--- config.mk ---
export PLATFORM = ihp-sg13g2
export DESIGN_NAME = ccip_txn_tracker
export DESIGN_NICKNAME = d
export VERILOG_FILES = /design/src/rtl/ccip_txn_tracker.sv
export SDC_FILE = /design/constraint.sdc
export NUM_CORES = 2
export LEC_CHECK = 0
export BUFFER_PORTS_ARGS = -buffer_cell sg13g2_buf_1
export CORE_MARGIN = 20
export CORE_UTILIZATION = 50
export CTS_CLUSTER_DIAMETER = 150
export DETAILED_ROUTE_END_ITERATION = 7
export HOLD_SLACK_MARGIN = 0.03
export PLACE_DENSITY = 0.68
export REMOVE_ABC_BUFFERS = 1
export SLEW_MARGIN = 5
export SYNTH_ARGS = -nofsm -noshare
export SYNTH_HDL_FRONTEND = slang
export SYNTH_SLANG_ARGS = --single-unit
--- constraint.sdc ---
create_clock -name clk -period 4.41 [get_ports clk]
set_clock_uncertainty 0.15 [all_clocks]
set_input_delay 0 -clock clk [delete_from_list [all_inputs] [get_ports clk]]
set_output_delay 0 -clock clk [all_outputs]
set_load 0.05 [all_outputs]
--- src/rtl/ccip_txn_tracker.sv ---
// Outstanding CCI-P transaction tracker: pairs read/write requests with their responses by
// mdata, keeps live outstanding counts and flags collisions, orphans and timeouts.
module ccip_txn_tracker #(
   parameter int IDX_W   = 4,
   parameter int TIMEOUT = 4096
) (
   input  logic           clk,
   input  logic           SoftReset,
   input  logic           C0TxRdValid,
   input  logic [15:0]    C0TxMdata,
   input  logic [1:0]     C0TxLen,
   input  logic           C0RxRdValid,
   input  logic [15:0]    C0RxMdata,
   input  logic           C1TxWrValid,
   input  logic [15:0]    C1TxMdata,
   input  logic [1:0]     C1TxLen,
   input  logic           C1RxWrValid,
   input  logic [15:0]    C1RxMdata,
   output logic [IDX_W:0] rd_outstanding,
   output logic [IDX_W:0] wr_outstanding,
   output logic           drain_idle,
   output logic           err_valid,
   output logic [2:0]     err_code,
   output logic [15:0]    err_mdata,
   output logic [15:0]    err_count
);
   localparam int N     = 1 << IDX_W;
   localparam int CW    = IDX_W + 1;
   localparam int AGE_W = $clog2(TIMEOUT + 1);
   localparam logic [AGE_W-1:0] AGE_LIMIT = AGE_W'(TIMEOUT);
   localparam logic [AGE_W-1:0] AGE_MAX   = '1;

   logic             w_rsp_v    [2];
   logic [15:0]      w_rsp_md   [2];
   logic             w_req_v    [2];
   logic [15:0]      w_req_md   [2];
   logic [1:0]       w_req_len  [2];
   logic [CW-1:0]    w_cnt      [2];
   logic [CW-1:0]    w_cnt_next [2];
   logic             w_ev       [6];
   logic [15:0]      w_ev_md    [6];

   logic             w_any;
   logic [2:0]       w_code;
   logic [15:0]      w_md;
   logic [2:0]       w_num;
   logic [16:0]      w_sum;

   logic [IDX_W-1:0] r_scan_ptr;
   logic             r_idle;
   logic             r_err_valid;
   logic [2:0]       r_err_code;
   logic [15:0]      r_err_mdata;
   logic [15:0]      r_err_count;

   // channel 0 = reads, channel 1 = writes/fences
   assign w_rsp_v[0]   = C0RxRdValid;
   assign w_rsp_md[0]  = C0RxMdata;
   assign w_req_v[0]   = C0TxRdValid;
   assign w_req_md[0]  = C0TxMdata;
   assign w_req_len[0] = C0TxLen;
   assign w_rsp_v[1]   = C1RxWrValid;
   assign w_rsp_md[1]  = C1RxMdata;
   assign w_req_v[1]   = C1TxWrValid;
   assign w_req_md[1]  = C1TxMdata;
   assign w_req_len[1] = C1TxLen;

   genvar gi;
   generate
      for (gi = 0; gi < 2; gi++) begin : g_ch
         logic             r_valid [N];
         logic [15:0]      r_tag   [N];
         logic [1:0]       r_rem   [N];
         logic [AGE_W-1:0] r_age   [N];
         logic [CW-1:0]    r_cnt;
         logic [IDX_W-1:0] w_ridx;
         logic [IDX_W-1:0] w_qidx;
         logic             w_hit;
         logic             w_rsp_free;
         logic             w_busy;
         logic             w_alloc;
         logic             w_coll;
         logic             w_orphan;
         logic             w_tout;

         assign w_ridx     = w_rsp_md[gi][IDX_W-1:0];
         assign w_qidx     = w_req_md[gi][IDX_W-1:0];
         assign w_hit      = w_rsp_v[gi] && r_valid[w_ridx] && (r_tag[w_ridx] == w_rsp_md[gi]);
         assign w_orphan   = w_rsp_v[gi] && !w_hit;
         assign w_rsp_free = w_hit && (r_rem[w_ridx] == 2'd0);
         // a response that retires the slot this cycle lets a same-index request allocate it
         assign w_busy     = r_valid[w_qidx] && !(w_rsp_free && (w_ridx == w_qidx));
         assign w_coll     = w_req_v[gi] && w_busy;
         assign w_alloc    = w_req_v[gi] && !w_busy;
         // scan looks at pre-update state; a matching response to the scanned slot wins
         assign w_tout     = r_valid[r_scan_ptr] && (r_age[r_scan_ptr] >= AGE_LIMIT) &&
                             !(w_hit && (w_ridx == r_scan_ptr));

         assign w_cnt[gi]      = r_cnt;
         assign w_cnt_next[gi] = r_cnt + CW'(w_alloc) - CW'(w_rsp_free) - CW'(w_tout);

         assign w_ev[gi*3]        = w_coll;
         assign w_ev_md[gi*3]     = w_req_md[gi];
         assign w_ev[gi*3+1]      = w_orphan;
         assign w_ev_md[gi*3+1]   = w_rsp_md[gi];
         assign w_ev[gi*3+2]      = w_tout;
         assign w_ev_md[gi*3+2]   = r_tag[r_scan_ptr];

         always_ff @(posedge clk or posedge SoftReset) begin
            if (SoftReset) begin
               r_cnt <= '0;
               for (int e = 0; e < N; e++) begin
                  r_valid[e] <= 1'b0;
               end
            end else begin
               r_cnt <= w_cnt_next[gi];
               for (int e = 0; e < N; e++) begin
                  if (w_tout && (r_scan_ptr == IDX_W'(e))) begin
                     r_valid[e] <= 1'b0;
                  end else if (w_alloc && (w_qidx == IDX_W'(e))) begin
                     r_valid[e] <= 1'b1;
                  end else if (w_rsp_free && (w_ridx == IDX_W'(e))) begin
                     r_valid[e] <= 1'b0;
                  end
               end
            end
         end

         // payload is only meaningful while the matching valid bit is set
         always_ff @(posedge clk) begin
            for (int e = 0; e < N; e++) begin
               if (w_alloc && (w_qidx == IDX_W'(e))) begin
                  r_tag[e] <= w_req_md[gi];
                  r_rem[e] <= w_req_len[gi];
                  r_age[e] <= '0;
               end else if (w_hit && (w_ridx == IDX_W'(e))) begin
                  if (r_rem[e] != 2'd0) begin
                     r_rem[e] <= r_rem[e] - 2'd1;
                  end
                  r_age[e] <= '0;
               end else if (r_valid[e] && (r_age[e] != AGE_MAX)) begin
                  r_age[e] <= r_age[e] + AGE_W'(1);
               end
            end
         end
      end
   endgenerate

   always_comb begin
      w_any  = 1'b0;
      w_code = 3'd0;
      w_md   = 16'd0;
      w_num  = 3'd0;
      for (int k = 5; k >= 0; k--) begin
         if (w_ev[k]) begin
            w_any  = 1'b1;
            w_code = 3'(k + 1);
            w_md   = w_ev_md[k];
         end
         w_num = w_num + {2'b00, w_ev[k]};
      end
   end

   assign w_sum = {1'b0, r_err_count} + {14'd0, w_num};

   always_ff @(posedge clk or posedge SoftReset) begin
      if (SoftReset) begin
         r_scan_ptr  <= '0;
         r_idle      <= 1'b1;
         r_err_valid <= 1'b0;
         r_err_code  <= 3'd0;
         r_err_mdata <= 16'd0;
         r_err_count <= 16'd0;
      end else begin
         r_scan_ptr  <= r_scan_ptr + IDX_W'(1);
         r_idle      <= (w_cnt_next[0] == '0) && (w_cnt_next[1] == '0);
         r_err_valid <= w_any;
         if (w_any) begin
            r_err_code  <= w_code;
            r_err_mdata <= w_md;
         end
         r_err_count <= w_sum[16] ? 16'hFFFF : w_sum[15:0];
      end
   end

   assign rd_outstanding = w_cnt[0];
   assign wr_outstanding = w_cnt[1];
   assign drain_idle     = r_idle;
   assign err_valid      = r_err_valid;
   assign err_code       = r_err_code;
   assign err_mdata      = r_err_mdata;
   assign err_count      = r_err_count;

endmodule

---- Yosys cells after proc, flatten, opt, wreduce, memory -nomap -nowiden ----
Memories as Yosys holds them, arrays and structs flattened.
Index checks and enable logic that the tools add are counted.
storage, ports and cells
  bits in registers ....................... 83
  logic and storage cells ................. 1373
  memories ................................ 6
  input bits .............................. 74
  output and inout bits ................... 47
  memory bits (writable) .................. 992
memory list
  name           depth  width  read ports  clocked after Yosys merged registers in  write ports  line  text
  g_ch[0].r_tag  16     16     2           0                                        1            72    logic [15:0] r_tag [N];
  g_ch[1].r_tag  16     16     2           0                                        1            72
  g_ch[0].r_age  16     13     17          0                                        16           74    logic [AGE_W-1:0] r_age [N];
  g_ch[1].r_age  16     13     17          0                                        16           74
  g_ch[0].r_rem  16     2      17          0                                        16           73    logic [1:0] r_rem [N];
  g_ch[1].r_rem  16     2      17          0                                        16           73
cells by class
  reductions and logical operators ........ 294
  muxes and demuxes ....................... 735
  add/sub/neg operators ................... 77
  bitwise operators ....................... 101
  order comparisons ....................... 7
  equality and inequality tests ........... 113
operators with widths
  operator               number
  $mux 13                64
  $mux 16                37
  $mux 1                 560
  $reduce_or 16->1       30
  $add 13x1->13 const B  32
  $ne 13x13->1 const B   32
  $logic_and 1x1->1      183
  $eq 4x4->1 const B     40
  $mux 4                 30
  $or 1x1->1             96
  $reduce_bool 3->1      32
  $eq 4x3->1 const B     20
  $mux 2                 32
  $reduce_bool 2->1      32
  $sub 2x1->2 const B    32
  $eq 4x2->1 const B     10
  $eq 16x16->1           2
  $ge 13x13->1 const B   2
  $ge 5x5->1 const B     5
  $not 4->5              5
  $bmux 1 s4             6
  $eq 4x1->1 const B     5
  $logic_not 4->1        5
  $sub 5x1->5            4
  other kinds (11)       31

---- Longest topological paths before layout ----
  word-level depth ........................ 31
  gate-level depth with buffers ........... 25
  depth with buffers taken out ............ 15

---- Worst setup path after synthesis ----
No wires, ideal clock.
  path kind ............................... in2reg
  start ................................... in C0RxMdata[2]
  end ..................................... reg r_err_count[9], in the netlist err_count[9]
  setup time .............................. 132 ps
  data required time ...................... 4128 ps
  arrival ................................. 2411 ps
  setup slack ............................. 1717 ps
  cell stages on the path ................. 22
  buffers on the path ..................... 7
  path through ............................ buf_8 buf_16 mux2_1 mux4_1 mux2_1 xor2_1 nor4_2 and4_1 buf_8 a21oi_1 buf_4 xor2_1 xnor2_1 xnor2_1 o21ai_1 buf_8 nor3_2 nor4_2 buf_8 or2_1 buf_8 nand4_1
on the way
  cells in the longest elaborated chain, start to end .. 14
  elaborated cells on any way between the ends .. 27
  classes of those cells .................. 4 x add/sub; 3 x eq/ne; 4 x mux; 1 x bitwise; 13 x reduce/logical; 2 x memory
ends and longest elaborated chain
  item                                                    line  text
  start: declaration                                      13    input logic [15:0] C0RxMdata,
  branches (longest 11 deep; another with $mem_v2 16x16)  --
  $add 3x1->3 (*)                                         160   w_num = w_num + {2'b00, w_ev[k]};
  $add 16x3->17 (*)                                       164   assign w_sum = {1'b0, r_err_count} + {14'd0, w_num};
  $mux 16 (*)                                             182   r_err_count <= w_sum[16] ? 16'hFFFF : w_sum[15:0];
  end signal: assignment                                  182
  end: declaration                                        54    logic [15:0] r_err_count;
Every way passes the cells marked *. The select of a mux whose other input is x is not followed.
A chain may end at the register's enable or synchronous reset.

---- Final worst setup path ----
  start ................................... in C1RxMdata[3]
  end ..................................... reg r_err_mdata[12], in the netlist err_mdata[12]
on the way
  cells in the longest elaborated chain, start to end .. 15
  elaborated cells on any way between the ends .. 34
  classes of those cells .................. 3 x eq/ne; 15 x mux; 1 x bitwise; 13 x reduce/logical; 2 x memory
ends and longest elaborated chain
  item                                                    line  text
  start: declaration                                      18    input logic [15:0] C1RxMdata,
  branches (longest 15 deep; another with $mem_v2 16x16)  --
  end signal: assignment                                  180   r_err_mdata <= w_md;
  end: declaration                                        53    logic [15:0] r_err_mdata;
Parallel ways; which one is timed is not known. The select of a mux whose other input is x is not followed.

==> reports/metrics.csv <==
metric,value,unit
status,finished with violations,
violations in the final reports,fanout limit,
Die ar.,262000,um2
sequential area share after synthesis,0.474,
most frequent cells in the layout,"1075 x dfrbpq_1, 992 x tiehi, 791 x o21ai_1, 557 x buf_1, 544 x mux2_1",
worst hold path type,reg2reg,
Final Wtd Congestion,0.521,
Die Span X,511,um
diode insertion count for antenna repair,0,
core area,219000,um2
worst-case register-to-register setup slack,330,ps
initial standard-cell utilization of the core,0.507,
setup slack after placement,420,ps
clock buffer depth,4,
first-pass GRT wire length,335000,um
final critical-path setup slack,70.8,ps
number of max-fanout violations in the final report,1,
CP endpoint kind,register,
cell type contributing the most total cell area after synthesis,dfrbpq_1,
synth-to-layout area growth,12.7,%
clock root buffer master,buf_16,
Max Freq,230,MHz
Leak Pwr,6.70,uW
pin count of the biggest net entering global routing,17,
area share of the largest cell type after synthesis,0.474,
Post-Route WL,224000,um
count of inserted tapcells,0,
element type at the critical path start,input pin,
routed len/inst,31.6,um
Peak VDD IR,7.90,mV
worst reg2reg endpoint,err_mdata[12],
total overflow reported by the global router,0,
worst r2r src,g_ch[1].r_tag[6][7],
Gate Count Post-Synth,6038,
Metal4 demand-to-capacity share in global routing,0.00415,
start-to-end type of the worst setup path,in2reg,
CP Max Fanout,8,
pwr/cell area,275,nW/um2
Top Usage Layer GRT,Metal2,
largest cells by area after synthesis,"dfrbpq_1 47%, mux4_1 9.2%, mux2_1 8.9%",
minimum clock period after layout,4340,ps
Worst Tran Pin Value,645,ps
hold path startpoint,g_ch[0].r_age[7][3],
final setup violation count,0,
vias per cell,6.38,
number of CTS-inserted buffers,184,
Metal2 global-route usage,0.261,
minimum hold slack,130,ps
final hold violations,0,
grt Metal3 use,0.172,
area of the mapped netlist,111000,um2
share of post-route cells with drive strength above 1,0.0390,
number of synthesized register bits,1075,
Finished Core Util,0.572,
TritonCTS sink count,1075,
reported max-cap violation count,0,
number of nets in the final layout,7170,
clock slew at reported path FFs,20,ps
DPL Wire Length,172000,um
clock tree from TritonCTS,done,
share of the cycle needed by the critical path after routing,0.984,
via count of the first global-routing pass,45100,
synth unique cells,41,
total number of vias,45300,
headroom to the max-slew limit,0.743,
global-route usage over all layers,0.107,
Final ANT Viol Nets,0,
RSZ-0062 raised after global routing,no,
Mapped Avg Cell Area,18.4,um2
reg2reg path depth,17,
"leading cell type in the layout, fill and taps excluded",dfrbpq_1,
number of remaining DRC errors,0,
io pins,121,
"Warnings, synthesis",1,
number of DRC violations after detailed-routing iteration 0,2692,
fill cell instance count of the final layout,11200,
H-Tree Level Count,5,
most instantiated flip-flop cell in the synthesis netlist,dfrbpq_1,
data arrival time of the critical path,4500,ps
number of pins with negative max-slew slack in the final report,0,
instance count along the most critical hold path,2,
initial antenna violation count,1,
Hold Path Sink,g_ch[0].r_age[7][3],
port bufs,120,
"Clk Latency, worst-skew pair",440,ps
Die H,511,um
required time worst endpoint,4570,ps
number of placement rows,123,
detailed-router iteration count before antenna repair,5,
[power by group]
group | switching (uW) | internal (uW)
clock | 3110 | 6330
combinational | 3250 | 3050
sequential | 1690 | 17000
total | 8050 | 26300
[stage by stage]
step / cell area (um2) / setup TNS [ps] / power, uW / cells
2_1_floorplan: 110000 / -119160 / 22700 / 6204
3_3_place_gp: 115000 / 0 / 24600 / 6796
3_5_place_dp: 115000 / 0 / 24800 / 6796
4_1_cts: 125000 / 0 / 34400 / 7083
5_1_grt: 125000 / 0 / 35600 / 7102
6_report: 125000 / 0 / 34400 / 7102
[cells by family (layout without fill, tap and decap cells)]
kind of cell,count (synthesis),count (layout),share of synthesized area
compound gates,1145,1145,0.0989
xor+xnor,180,180,0.0235
buf+inv,985,1058,0.0806
flops,1075,1075,0.474
mux,811,811,0.180
other cells,1,992,0.0000653
simple gates,1841,1841,0.142
[registers in the layout, summed over array words and instances (netlist names)]
signal / cells
drain_idle: 1
wr_outstanding: 5
g_ch.r_rem: 64
err_code: 3
rd_outstanding: 5
err_valid: 1
err_count: 16
g_ch.r_valid: 32
g_ch.r_age: 416
g_ch.r_tag: 512
err_mdata: 16
r_scan_ptr: 4
[worst max path at each step]
stage	from	to	cells past startpoint
after detailed placement	C0RxMdata[2]	err_count[9]	20
after global placement	C0RxMdata[2]	err_count[9]	19
after global routing	C1RxMdata[3]	err_mdata[12]	22
after CTS	C1RxMdata[3]	err_mdata[12]	22
after floorplan	r_scan_ptr[0]	err_count[9]	13
final	C1RxMdata[3]	err_mdata[12]	20
[area by class of cell]
cell class	count	area [um2]	share of cell area
sequential	1075	52700	0.421
multi-input combinational	3977	49500	0.395
clock buffer	192	8710	0.0696
tie	992	7200	0.0575
timing repair buffer	706	6250	0.0499
inverter	160	887	0.00709
[worst max-delay path, stage by stage]
cell and delay (ps):
dlygate4sd3_1 370, buf_1 140, inv_2 130, nor2_1 490, buf_1 290, a22oi_1 110
nand2_1 60, xor2_1 100, nor4_2 230, nand4_1 300, and3_1 250, buf_1 230
buf_1 220, buf_2 230, mux2_1 250, mux2_1 130, a21oi_1 60, dlygate4sd3_1 410
o21ai_1 80, dlygate4sd3_1 380
[routing by layer]
layer,routed length [um],part of all wire
Metal3,99000,0.44
Metal5,291,0.0013
Metal4,9550,0.043
Metal2,115000,0.51
[synth_stat cells (34+ instances only)]
cell	number
xnor2_1	111
nor2_1	436
nor2b_1	67
dfrbpq_1	1075
a21o_1	67
a22oi_1	75
and2_1	267
buf_8	49
buf_1	470
o21ai_1	791
mux2_1	544
nand2_1	415
nand2b_1	225
nand3_1	164
inv_1	153
nand4_1	45
a21oi_1	170
and3_1	38
buf_2	230
xor2_1	69
buf_4	66
or2_1	34
nor3_1	56
mux4_1	267
a221oi_1	37
[what timing repair did]
action | 4_1_cts | 5_1_grt
hold endpoints to repair | 495 | 68
hold buffers | 95 | 19
setup buffers | 0 | 0
resized for setup | 0 | 1
setup endpoints to repair | 0 | 1
No activity file was read; power rests on OpenSTA's default activity.
